### config.mk
export PLATFORM = asap7
export DESIGN_NAME = gl_tri_fifo
export DESIGN_NICKNAME = d
export VERILOG_FILES = /design/src/rtl/gl_tri_fifo.sv
export SDC_FILE = /design/constraint.sdc
export NUM_CORES = 1
export LEC_CHECK = 0
export BUFFER_PORTS_ARGS = -buffer_cell BUFx2_ASAP7_75t_R
export CORE_UTILIZATION = 55
export CORNER = WC
export DETAILED_ROUTE_END_ITERATION = 12
export PLACE_DENSITY_LB_ADDON = 0.3
export SYNTH_ARGS = -nofsm -noshare
export SYNTH_HDL_FRONTEND = slang
export SYNTH_SLANG_ARGS = --single-unit
### constraint.sdc
# times in ps, capacitances in fF
create_clock -name clk -period 490 [get_ports clk]
set_input_delay 98 -clock clk [delete_from_list [all_inputs] [get_ports clk]]
set_output_delay 98 -clock clk [all_outputs]
set_load 0.5 [all_outputs]
### src/rtl/gl_tri_fifo.sv
// gl_tri_fifo: triangle assembly and buffering stage that feeds the rasterizer.
//
// Groups incoming 96-bit vertices into 288-bit triangles, queues them in a
// circular buffer of 2^DEPTH_LOG2 entries, and issues the head triangle to the
// rasterizer one at a time. After an issue pulse, nothing else is issued until
// the rasterizer signals completion with a rising edge on raster_ready.
//
// Optional feature: define TRI_STRIP_EN for triangle-strip assembly. Every
// vertex after the first two of a strip then emits a triangle. Odd strip
// triangles swap their first two vertices so the winding stays consistent.
// When the macro is undefined, the block assembles independent triangle lists.
//
// Ports:
//   clk, rst_n          clock, asynchronous active-low reset
//   vtx_valid/ready     vertex handshake; vtx_ready = buffer not full
//   vtx_data[95:0]      vertex {x, y, z}, passed through untouched
//   vtx_restart         starts a new triangle (or strip) with this vertex
//   fifo_ready          one-cycle issue pulse for the head triangle
//   fifo_in1..3[95:0]   head triangle vertices (0 when buffer empty)
//   raster_ready        completion from the rasterizer (rising edge pops)
//   tri_count           triangles stored, including the one in flight
//   busy                a triangle is issued and not yet completed
module gl_tri_fifo #(
  parameter int DEPTH_LOG2 = 2
) (
  input  logic                  clk,
  input  logic                  rst_n,
  input  logic                  vtx_valid,
  output logic                  vtx_ready,
  input  logic [95:0]           vtx_data,
  input  logic                  vtx_restart,
  output logic                  fifo_ready,
  output logic [95:0]           fifo_in1,
  output logic [95:0]           fifo_in2,
  output logic [95:0]           fifo_in3,
  input  logic                  raster_ready,
  output logic [DEPTH_LOG2:0]   tri_count,
  output logic                  busy
);

  localparam int DEPTH = 1 << DEPTH_LOG2;
  localparam int CNT_W = DEPTH_LOG2 + 1;
  localparam logic [CNT_W-1:0]      FULL_CNT = CNT_W'(DEPTH);
  localparam logic [CNT_W-1:0]      CNT_ONE  = CNT_W'(1);
  localparam logic [DEPTH_LOG2-1:0] PTR_ONE  = DEPTH_LOG2'(1);

  typedef struct packed {
    logic [95:0] v0;
    logic [95:0] v1;
    logic [95:0] v2;
  } tri_t;

  typedef enum logic {S_IDLE, S_WAIT} state_t;

  tri_t                  mem [DEPTH];
  tri_t                  wr_tri;
  tri_t                  head;
  logic [DEPTH_LOG2-1:0] wr_ptr, rd_ptr;
  logic [1:0]            idx;
  logic [1:0]            idx_eff;
  logic [95:0]           v0, v1;
  logic                  vtx_acc, wr_en, pop;
  logic                  raster_ready_q;
  state_t                state;

  // A full buffer stalls every vertex, including the first two of a triangle,
  // so a completed triangle always has a free slot.
  assign vtx_ready = (tri_count != FULL_CNT);
  assign vtx_acc   = vtx_valid && vtx_ready;
  // A restart vertex always behaves as the first vertex, whatever was held.
  assign idx_eff   = vtx_restart ? 2'd0 : idx;
  assign wr_en     = vtx_acc && idx_eff[1];
  assign pop       = (state == S_WAIT) && raster_ready && !raster_ready_q;
  assign busy      = (state == S_WAIT);

`ifdef TRI_STRIP_EN
  logic odd;
  // v0/v1 hold the two previous strip vertices in arrival order.
  assign wr_tri = odd ? {v1, v0, vtx_data} : {v0, v1, vtx_data};
`else
  assign wr_tri = {v0, v1, vtx_data};
`endif

  always_ff @(posedge clk or negedge rst_n) begin : assemble
    if (!rst_n) begin
      wr_ptr <= '0;
      idx    <= 2'd0;
      v0     <= '0;
      v1     <= '0;
`ifdef TRI_STRIP_EN
      odd    <= 1'b0;
`endif
    end else if (vtx_acc) begin
      case (idx_eff)
        2'd0: begin
          v0  <= vtx_data;
          idx <= 2'd1;
`ifdef TRI_STRIP_EN
          odd <= 1'b0;
`endif
        end
        2'd1: begin
          v1  <= vtx_data;
          idx <= 2'd2;
        end
        default: begin
          wr_ptr <= wr_ptr + PTR_ONE;
`ifdef TRI_STRIP_EN
          // Slide the window; idx stays at 2 so each new vertex emits.
          v0  <= v1;
          v1  <= vtx_data;
          odd <= ~odd;
`else
          idx <= 2'd0;
`endif
        end
      endcase
    end
  end

  // Triangle storage carries no reset; contents are only observed while
  // tri_count says the entry is live.
  always_ff @(posedge clk) begin : store
    if (wr_en) mem[wr_ptr] <= wr_tri;
  end

  assign head     = mem[rd_ptr];
  assign fifo_in1 = (tri_count != '0) ? head.v0 : '0;
  assign fifo_in2 = (tri_count != '0) ? head.v1 : '0;
  assign fifo_in3 = (tri_count != '0) ? head.v2 : '0;

  always_ff @(posedge clk or negedge rst_n) begin : issue_fsm
    if (!rst_n) begin
      state          <= S_IDLE;
      rd_ptr         <= '0;
      tri_count      <= '0;
      raster_ready_q <= 1'b0;
      fifo_ready     <= 1'b0;
    end else begin
      // The previous level is tracked continuously, so an edge that occurred
      // while idle cannot pop a triangle issued later.
      raster_ready_q <= raster_ready;
      fifo_ready     <= 1'b0;
      case ({wr_en, pop})
        2'b10:   tri_count <= tri_count + CNT_ONE;
        2'b01:   tri_count <= tri_count - CNT_ONE;
        default: ;
      endcase
      case (state)
        S_IDLE: begin
          // Include a write on this edge, so a triangle completed into an
          // empty buffer is issued on the very next cycle.
          if (tri_count != '0 || wr_en) begin
            fifo_ready <= 1'b1;
            state      <= S_WAIT;
          end
        end
        S_WAIT: begin
          if (pop) begin
            rd_ptr <= rd_ptr + PTR_ONE;
            state  <= S_IDLE;
          end
        end
        default: state <= S_IDLE;
      endcase
    end
  end

endmodule

Word level (Yosys, flattened, before mapping)
Memory sizes are Yosys's and may differ from the RTL's.
Cells that the tools add are included.
Widths: inputs -> output; s select.
{"block": "word_totals", "regBits": 204, "latchBits": 0, "mem_bits_rw": 1152, "rom_bits": 0, "in_bits": 101, "output_inout_bits": 294, "elab_cells": 46, "n_memories": 1}
{"block": "op_classes", "addsub": 4, "mul": 0, "div": 0, "order_cmp": 0, "n_eq_ne": 4, "shift": 0, "muxes": 12, "bitwise_logic": 2, "reduce_logical": 14}
{"memory": "mem", "depth": 4, "word_bits": 288, "rd": 1, "rd_ports_with_merged_regs": 0, "write_ports": 1, "line": "55", "text": "tri_t mem [DEPTH];"}
{"op": "$mux 96", "count": 3}
{"op": "$reduce_and 2->1", "count": 4}
{"op": "$pmux 3 s2", "count": 1}
{"op": "$mux 1", "count": 5}
{"op": "$add 2x1->2 const B", "count": 2}
{"op": "$eq 2x1->1 const B", "count": 2}
{"op": "$logic_and 1x1->1", "count": 4}
{"op": "$pmux 2 s2", "count": 1}
{"op": "$add 3x1->3 const B", "count": 1}
{"op": "$ne 3x3->1 const B", "count": 1}
{"op": "$reduce_bool 3->1", "count": 1}
{"op": "$sub 3x1->3 const B", "count": 1}
{"op": "$eq 2x2->1 const B", "count": 1}
{"op": "$logic_not 2->1", "count": 1}
{"op": "$mux 2", "count": 1}
{"op": "$not 1->1", "count": 2}
{"op": "$pmux 1 s2", "count": 1}
{"op": "$reduce_bool 2->1", "count": 1}
{"op": "$reduce_or 2->1", "count": 1}
{"op": "$logic_not 1->1", "count": 1}
{"op": "$logic_or 1x1->1", "count": 1}

Logic depth before layout (Yosys ltp)
Gate-level depths: netlist (run 1).
{"block": "depth", "word_depth": 6, "depth_mapped": 9, "ltp_nobuf": 5}

Worst setup path before layout (run 1)
Ideal clock, no wire load.
{"block": "synth_timing", "path_type": "flip-flop to output port", "from": "register tri_count[0]", "to": "output fifo_in2[90]", "arrival_time_ps": 371.6, "t_required_ps": 392.0, "path_slack_ps": 20.4, "path_stages_with_launch": 7, "path_buffers": 3, "path_cell_list": "DFFASRHQNx1 > AND2x2 > NAND2x1 > BUFx2 > BUFx2 > BUFx2 > OA21x2"}
{"block": "synth_between", "elab_chain_cells": 2}
{"item": "from (decl)", "line": "37", "text": "output logic [DEPTH_LOG2:0] tri_count,"}
{"item": "from (signal assigned)", "line": "145", "text": "2'b10: tri_count <= tri_count + CNT_ONE;"}
{"item": "from (signal assigned)", "line": "146", "text": "2'b01: tri_count <= tri_count - CNT_ONE;"}
{"item": "$reduce_bool 3->1", "line": "129", "text": "assign fifo_in2 = (tri_count != '0) ? head.v1 : '0;"}
{"item": "$mux 96", "line": "129"}
{"item": "to (decl)", "line": "34", "text": "output logic [95:0] fifo_in2,"}
No other way between the ends.

Worst setup path after layout (run 1)
{"block": "layout_timing", "from": "register rd_ptr[0]", "to": "output fifo_in1[42]"}
{"block": "layout_between", "elab_chain_cells": 2}
{"item": "from (decl)", "line": "58", "text": "logic [DEPTH_LOG2-1:0] wr_ptr, rd_ptr;"}
{"item": "from (signal assigned)", "line": "160", "text": "rd_ptr <= rd_ptr + PTR_ONE;"}
{"item": "$mem_v2 4x288"}
{"item": "$mux 96", "line": "128", "text": "assign fifo_in1 = (tri_count != '0) ? head.v0 : '0;"}
{"item": "to (decl)", "line": "33", "text": "output logic [95:0] fifo_in1,"}
No other way between the ends.

==> impl_metrics.json, run 1 <==
{
  "outcome": "finished, violations left",
  "violated_checks": "negative setup slack",
  "cap_violations": 0,
  "unrepaired_setup_endpoints_after_global_routing": "true",
  "synth.yosys.warnings": 1,
  "final.setup.worst_slack_ps": -152.9,
  "post_route_cells_drive_above_1_share_pct": 36.80,
  "first_pass_iters": 4,
  "yosysMostFrequentCell": "DFFHQNx1_ASAP7_75t_R",
  "synth-compound-area-share_pct": 26.07,
  "grt_overflow": 0,
  "final_sum_of_negative_setup_slack_ps": -42269,
  "clk_latency_ps": 155,
  "timing.critical_path.required_ps": 392,
  "start_util_pct": 55.41,
  "syn_area_per_cell_um2": 0.1340,
  "port_buffers": 394,
  "yosysUniqueCellTypes": 22,
  "post_drt_via_cell_ratio": 7.722,
  "detail_route.drc_violations": 0,
  "place_ws_ps": -13.65,
  "antennaDiodeCount": 0,
  "tritoncts": "done",
  "worstHoldEndpoint": "v0[22]$_DFFE_PN0P_",
  "htreeDepth": 3,
  "setup_viol": 598,
  "final-max-slew-violation-count": 0,
  "worst_setup_path_start_kind": "flop",
  "syn-cell-area_um2": 889.5,
  "path_delay_family": "buffers and inverters",
  "synthCells": 6638,
  "gp_congestion": 0.5588,
  "critical_path.reg2reg.endpoint": "mem[1][33]$_DFFE_PP_",
  "cts-buffers-inserted": 76,
  "synthArstFlopShare_pct": 15.04,
  "grt_start_max_net_pins": 51,
  "post_route_fraction_of_the_period_consumed_by_the_critical_path_pct": 131.2,
  "postSynthRegisterBits": 1356,
  "achievable-frequency_ghz": 1.556,
  "route.antenna.remaining_nets": 0,
  "route.detailed.wl_per_inst_um": 2.496,
  "row_cnt": 148,
  "wl_m2_um": 7154,
  "r2r_setup_slack_ps": -26,
  "overall_die_area_um2": 1782,
  "core_area_um2": 1605,
  "vdd.ir_drop.worst_mv": 4.356,
  "layout_min_cycle_time_ps": 642.9,
  "synth-main-ff-cell": "DFFHQNx1_ASAP7_75t_R",
  "timing.hold.worst_path_depth": 3,
  "detail_route.iter0.violations": 1572,
  "combinational_family_with_the_most_area_after_synthesis": "compound AO/OA/AOI/OAI gates",
  "clkTransAtPathRegs_ps": 24,
  "design.portCount": 395,
  "vias_in_the_first_global_route": 53062,
  "wl_m3_um": 9678,
  "post_synth_and_or_nand_nor_area_fraction_pct": 19.15,
  "post-route-cell-area_um2": 990.5,
  "cp_cell_sequence": "BUFx6f -> BUFx12f -> BUFx3 -> NAND2x1 -> OA211x2 -> OA21x2 -> BUFx2",
  "vias": 59726,
  "crit_path_max_incr_delay_ps": 98,
  "yosys.area.top_type_share_pct": 37.76,
  "synth_fa_ha_area_share_pct": 0,
  "power_total_mw": 13.74,
  "highest_net_fanout_along_the_worst_path": 17,
  "drt_wl_total_um": 19310,
  "m4WireLength_um": 2081,
  "slew_headroom_pct": 44.11,
  "crit_cells": 7,
  "worst_hold_path_type": "primary input to flop",
  "cp.arrival_ps": 545,
  "groute.usage.overall_pct": 12.57,
  "finish.net_count": 7402,
  "p_per_area_nw_per_um2": 13870,
  "number_of_hold_violations_in_the_final_report": 0,
  "dp_hpwl_um": 12610,
  "critical_path.n_buffers_inverters": 4,
  "synth.yosys.seq_area_share_pct": 46.46,
  "worst_path_max_delay_cell": "DFFASRHQNx1_ASAP7_75t_R",
  "timing.critical_path.to_type": "output pin",
  "number_of_cells_on_the_worst_reg_to_reg_path": 8,
  "worstMarginPinSlew_ps": 178.8,
  "num-fill-cells": 8019,
  "synthTopCellsByArea": "DFFHQNx1_ASAP7_75t_R, NAND2x1_ASAP7_75t_R, DFFASRHQNx1_ASAP7_75t_R, OA21x2_ASAP7_75t_R, OA211x2_ASAP7_75t_R",
  "hold_path.startpoint": "vtx_data[22]",
  "finalCoreUtilization_pct": 61.70,
  "static-leakage-power_nw": 11640,
  "synth_top_area_cell": "DFFHQNx1_ASAP7_75t_R",
  "path_class": "flop to output pin",
  "floorplan.die.height_um": 42.22,
  "wire_length_of_the_first_global_routing_pass_um": 29180,
  "skew_ps": 16.53,
  "root_buffer": "BUFx8_ASAP7_75t_R",
  "synth-xor-area-share_pct": 0.1262,
  "clock_tree.buffer_depth": 3,
  "fp.dieW_um": 42.22,
  "synth_commonest_cells": "DFFHQNx1_ASAP7_75t_R, NAND2x1_ASAP7_75t_R, OA21x2_ASAP7_75t_R",
  "startpoint_of_the_worst_register_to_register_path": "tri_count[0]$_DFFE_PN0P_",
  "areaGrowthSynthToFinish_pct": 11.35,
  "clock-sinks": 1356,
  "placement.cell_area_um2": 924.5
}
## sequential cells by signal, indices dropped and copies added (netlist names)
register,count
mem,1152
wr_ptr,2
idx,2
raster_ready_q,1
v1,96
fifo_ready,1
busy,1
rd_ptr,2
v0,96
tri_count,3
## how the worst max path moves through the flow
stage                        startpoint           end  slack [ps]
3_5_place_dp      rd_ptr[0]$_DFFE_PN0P_  fifo_in3[62]         -14
5_1_grt           rd_ptr[0]$_DFFE_PN0P_  fifo_in2[35]        -178
6_report          rd_ptr[0]$_DFFE_PN0P_  fifo_in1[42]        -153
3_3_place_gp      rd_ptr[0]$_DFFE_PN0P_  fifo_in3[62]         -15
2_1_floorplan  tri_count[0]$_DFFE_PN0P_  fifo_in2[90]          20
4_1_cts           rd_ptr[0]$_DFFE_PN0P_  fifo_in1[34]        -158
## kinds of logic after synthesis
kind of cell | after synthesis
AO/OA/AOI/OAI | 2217
XOR/XNOR | 7
buffers and inverters | 1111
flip-flops | 1356
other | 1
AND/OR/NAND/NOR | 1946
## per-stage QoR
step	instances	hold WS (ps)
finish	7735	14.85
global route	7735	0.5055
CTS	7710	0.09034
detailed placement	7386	81.35
global placement	7386	80.49
floorplan	6841	69.75
## routing by layer
metal	GRT usage, %	share of wire, %
M5	1.678	2.0
M3	26.53	50
M7	0	0
M4	2.577	11
M2	30.34	37
M6	0	0
## where the power goes
part	switching [mW]	total (mW)	internal [mW]
Sequential	0.937	5.66	4.72
Combinational	2.49	6.07	3.57
Clock	0.905	2.00	1.10
Total	4.33	13.7	9.39
## cell type report
cell class              count  area [um^2]  share of cell area (%)
repair buffers            906        93.11                   9.400
multi-input cells        4170        403.8                   40.77
tie cells                 204        8.923                  0.9008
clock buffers             126        32.43                   3.274
flip-flops and latches   1356        413.3                   41.72
inverters                 586        25.69                   2.594
clock inverters            15        2.420                  0.2443
well taps                 371        10.82                   1.092
repair inverters            1      0.05832                0.005888
## what timing repair did
action | in CTS | in global routing
pin swaps | 13 | 20
setup endpoints to repair | 301 | 1266
hold endpoints to repair | 616 | 21
setup buffers | 17 | 0
hold buffers | 138 | 14
cloned | 28 | 11
## cells in the final DEF, fill, tap and decap left out, types with 125 or more instances in the layout
cell | netlist | final
AND2x2_ASAP7_75t_R | 387 | 387
AO21x1_ASAP7_75t_R | 576 | 576
AOI21x1_ASAP7_75t_R | 385 | 385
BUFx2_ASAP7_75t_R | 333 | 604
BUFx6f_ASAP7_75t_R | 43 | 125
DFFASRHQNx1_ASAP7_75t_R | 204 | 204
DFFHQNx1_ASAP7_75t_R | 1152 | 1152
INVx1_ASAP7_75t_R | 585 | 584
NAND2x1_ASAP7_75t_R | 968 | 961
NOR2x1_ASAP7_75t_R | 579 | 579
OA211x2_ASAP7_75t_R | 577 | 577
OA21x2_ASAP7_75t_R | 678 | 678
TIEHIx1_ASAP7_75t_R | 1 | 204
## worst min-delay path, cell delays in order
cell,delay (ps)
BUFx2_ASAP7_75t_R,23
BUFx2_ASAP7_75t_R,36
AO21x1_ASAP7_75t_R,35
No activity file was read; power rests on OpenSTA's default activity.
==> run 2: changes to the inputs <==
- SKIP_LAST_GASP: not set -> 1
==> run 2 against run 1 <==
Effect of this change: the run still ends with negative setup slack unresolved; combinational power about the same; sequential power about the same; count of clock-buffer cells in the layout did not move; clock skew is 2.7 ps higher; flip-flop and latch count is the same; die area stayed put; wire length hardly changed; utilization hardly changed; register-to-register slack worse by 26 ps; global-route usage hardly changed; cell area barely moved; via count decreased by 0.19%; largest power group unchanged.
==> impl_metrics.json, run 2 (synthesized netlist as in run 1, its figures left out) <==
{
  "outcome": "finished, violations left",
  "violated_checks": "negative setup slack",
  "detail_route.drc_violations": 0,
  "vdd.ir_drop.worst_mv": 4.459,
  "setup_viol": 1409,
  "route.detailed.wl_per_inst_um": 2.493,
  "post_drt_via_cell_ratio": 7.699,
  "crit_cells": 7,
  "core_area_um2": 1605,
  "clk_latency_ps": 158,
  "cap_violations": 0,
  "cts-buffers-inserted": 76,
  "top_register": "mem",
  "overall_die_area_um2": 1782,
  "layout_min_cycle_time_ps": 639.6,
  "final-max-slew-violation-count": 0,
  "wire_length_of_the_first_global_routing_pass_um": 29170,
  "critical_path.reg2reg.endpoint": "mem[1][26]$_DFFE_PP_",
  "cp.arrival_ps": 542,
  "start_util_pct": 55.41,
  "worst_setup_path_start_kind": "flop",
  "floorplan.die.height_um": 42.22,
  "number_of_cells_on_the_worst_reg_to_reg_path": 9,
  "finish.net_count": 7410,
  "post_route_fraction_of_the_period_consumed_by_the_critical_path_pct": 130.5,
  "r2r_setup_slack_ps": -52,
  "clkTransAtPathRegs_ps": 24,
  "unrepaired_setup_endpoints_after_global_routing": "true",
  "cp_cell_sequence": "BUFx6f -> BUFx12f -> BUFx12f -> NAND2x1 -> OA211x2 -> OA21x2 -> BUFx2",
  "dp_hpwl_um": 12610,
  "achievable-frequency_ghz": 1.564,
  "skew_ps": 19.24,
  "worst_path_max_delay_cell": "DFFASRHQNx1_ASAP7_75t_R",
  "detail_route.iter0.violations": 1507,
  "worstMarginPinSlew_ps": 176.1,
  "tritoncts": "done",
  "worst_setup_path_startpoint": "rd_ptr[0]$_DFFE_PN0P_",
  "timing.critical_path.required_ps": 392,
  "slew_headroom_pct": 44.98,
  "worst_hold_path_type": "primary input to flop",
  "timing.critical_path.to_type": "output pin",
  "route.antenna.remaining_nets": 0,
  "path_delay_family": "buffers and inverters",
  "row_cnt": 148,
  "drt_wl_total_um": 19300,
  "gp_congestion": 0.5588,
  "largest_register_ffs": 1152,
  "first_pass_iters": 4,
  "design.portCount": 395,
  "worst_setup_path_endpoint": "fifo_in3[37]",
  "place_inst": 7386,
  "path_class": "flop to output pin",
  "number_of_hold_violations_in_the_final_report": 0,
  "stdcell_count": 7743,
  "cpMostUsedCell": "BUFx12f_ASAP7_75t_R",
  "critical_path.n_buffers_inverters": 4,
  "p_per_area_nw_per_um2": 13850,
  "fp.dieW_um": 42.22,
  "clock_tree.buffer_depth": 3,
  "antennaDiodeCount": 0,
  "root_buffer": "BUFx8_ASAP7_75t_R",
  "htreeDepth": 3,
  "port_buffers": 394,
  "groute.usage.overall_pct": 12.57,
  "static-leakage-power_nw": 11650,
  "final.setup.worst_slack_ps": -149.6,
  "areaGrowthSynthToFinish_pct": 11.39,
  "layout.cells.most_common": "DFFHQNx1_ASAP7_75t_R",
  "vias": 59614,
  "highest_net_fanout_along_the_worst_path": 21,
  "grt_overflow": 0,
  "crit_path_max_incr_delay_ps": 98,
  "leading_cell_types_in_the_layout_fill_and_taps_excluded": "DFFHQNx1_ASAP7_75t_R, NAND2x1_ASAP7_75t_R, OA21x2_ASAP7_75t_R, BUFx2_ASAP7_75t_R, INVx1_ASAP7_75t_R",
  "finalCoreUtilization_pct": 61.72,
  "top_regs": "mem (1152), v0 (96), v1 (96)",
  "vias_in_the_first_global_route": 53056,
  "startpoint_of_the_worst_register_to_register_path": "tri_count[0]$_DFFE_PN0P_",
  "post_route_cells_drive_above_1_share_pct": 36.87,
  "clock-sinks": 1356,
  "grt_start_max_net_pins": 51
}
## run 2: changes by cell type in the layout (fill, tap and decap cells not counted)
cell	change
BUFx4f_ASAP7_75t_R	+9
BUFx2_ASAP7_75t_R	+17
BUFx3_ASAP7_75t_R	-16
BUFx12_ASAP7_75t_R	-1
BUFx5_ASAP7_75t_R	-1
BUFx16f_ASAP7_75t_R	+1
BUFx12f_ASAP7_75t_R	-3
BUFx10_ASAP7_75t_R	-1
BUFx6f_ASAP7_75t_R	+3
## run 2: worst reg2reg max path, delay by kind of cell, from the launching register on
kind / cells / stage delay (ps)
DFF: 1 / 96
and+or+nand+nor: 3 / 130
AOI/OAI and AO/OA: 2 / 99
buffers and inverters: 4 / 205
## run 2: repair_timing
item,in CTS,in global routing
hold endpoints to repair,616,21
setup buffers,17,8
gates cloned,28,11
endpoints found under the setup margin,301,1266
hold buffers,138,14
pin swaps,6,11
## run 2: per-layer routing
layer	wire (um)	vias up	global-route usage (%)
M3	9685	3313	26.54
M4	2133	375	2.616
M1	-	22809	-
M6	3	0	0
M2	7102	33115	30.26
M7	0	-	0
M5	378	2	1.678
## run 2: final cells by class
class	instances	area [um^2]
Fill cell	8025	614.6
Sequential cell	1356	413.3
Multi-Input combinational cell	4170	403.8
Timing Repair Buffer	914	93.41
Clock buffer	126	32.43
Inverter	586	25.69
Tap cell	371	10.82
Tie cell	204	8.923
Clock inverter	15	2.420
Timing Repair inverter	1	0.05832
## run 2: worst min-delay path by stage
stage                                  to  slack, ps  depth (start not counted)                  start
finish                 v0[22]$_DFFE_PN0P_         14                          3           vtx_data[22]
global route           v0[91]$_DFFE_PN0P_        0.5                          3           vtx_data[91]
CTS                    v1[70]$_DFFE_PN0P_       0.09                          3           vtx_data[70]
detailed placement  mem[2][219]$_DFFE_PP_         81                          1  mem[2][219]$_DFFE_PP_
global placement    mem[2][189]$_DFFE_PP_         80                          1  mem[2][189]$_DFFE_PP_
floorplan                  busy$_DFF_PN0_         70                          0                  rst_n
## run 2: through the flow
step                      hold WS, ps  power (mW)  area [um^2]  setup TNS [ps]  setup slack [ps]
after CTS                     0.09034       13.67        984.5          -44550            -158.0
final                           14.39       13.72        990.8          -63328            -149.6
after global routing           0.5055       14.19        990.8          -90720            -178.1
after floorplan                 69.75       9.965        898.4               0             20.35
after detailed placement        81.35       11.39        924.5          -180.8            -13.65
after global placement          80.49       11.33        924.5          -134.1            -14.58
## run 2: report_power, final
| part | internal [mW] | leakage [nW] | total (mW) | switching (mW) |
|---|---|---|---|---|
| clock | 1.10 | 719 | 2.00 | 0.904 |
| combinational | 3.56 | 6770 | 6.05 | 2.49 |
| sequential | 4.72 | 4160 | 5.66 | 0.937 |
| total | 9.38 | 11700 | 13.7 | 4.33 |
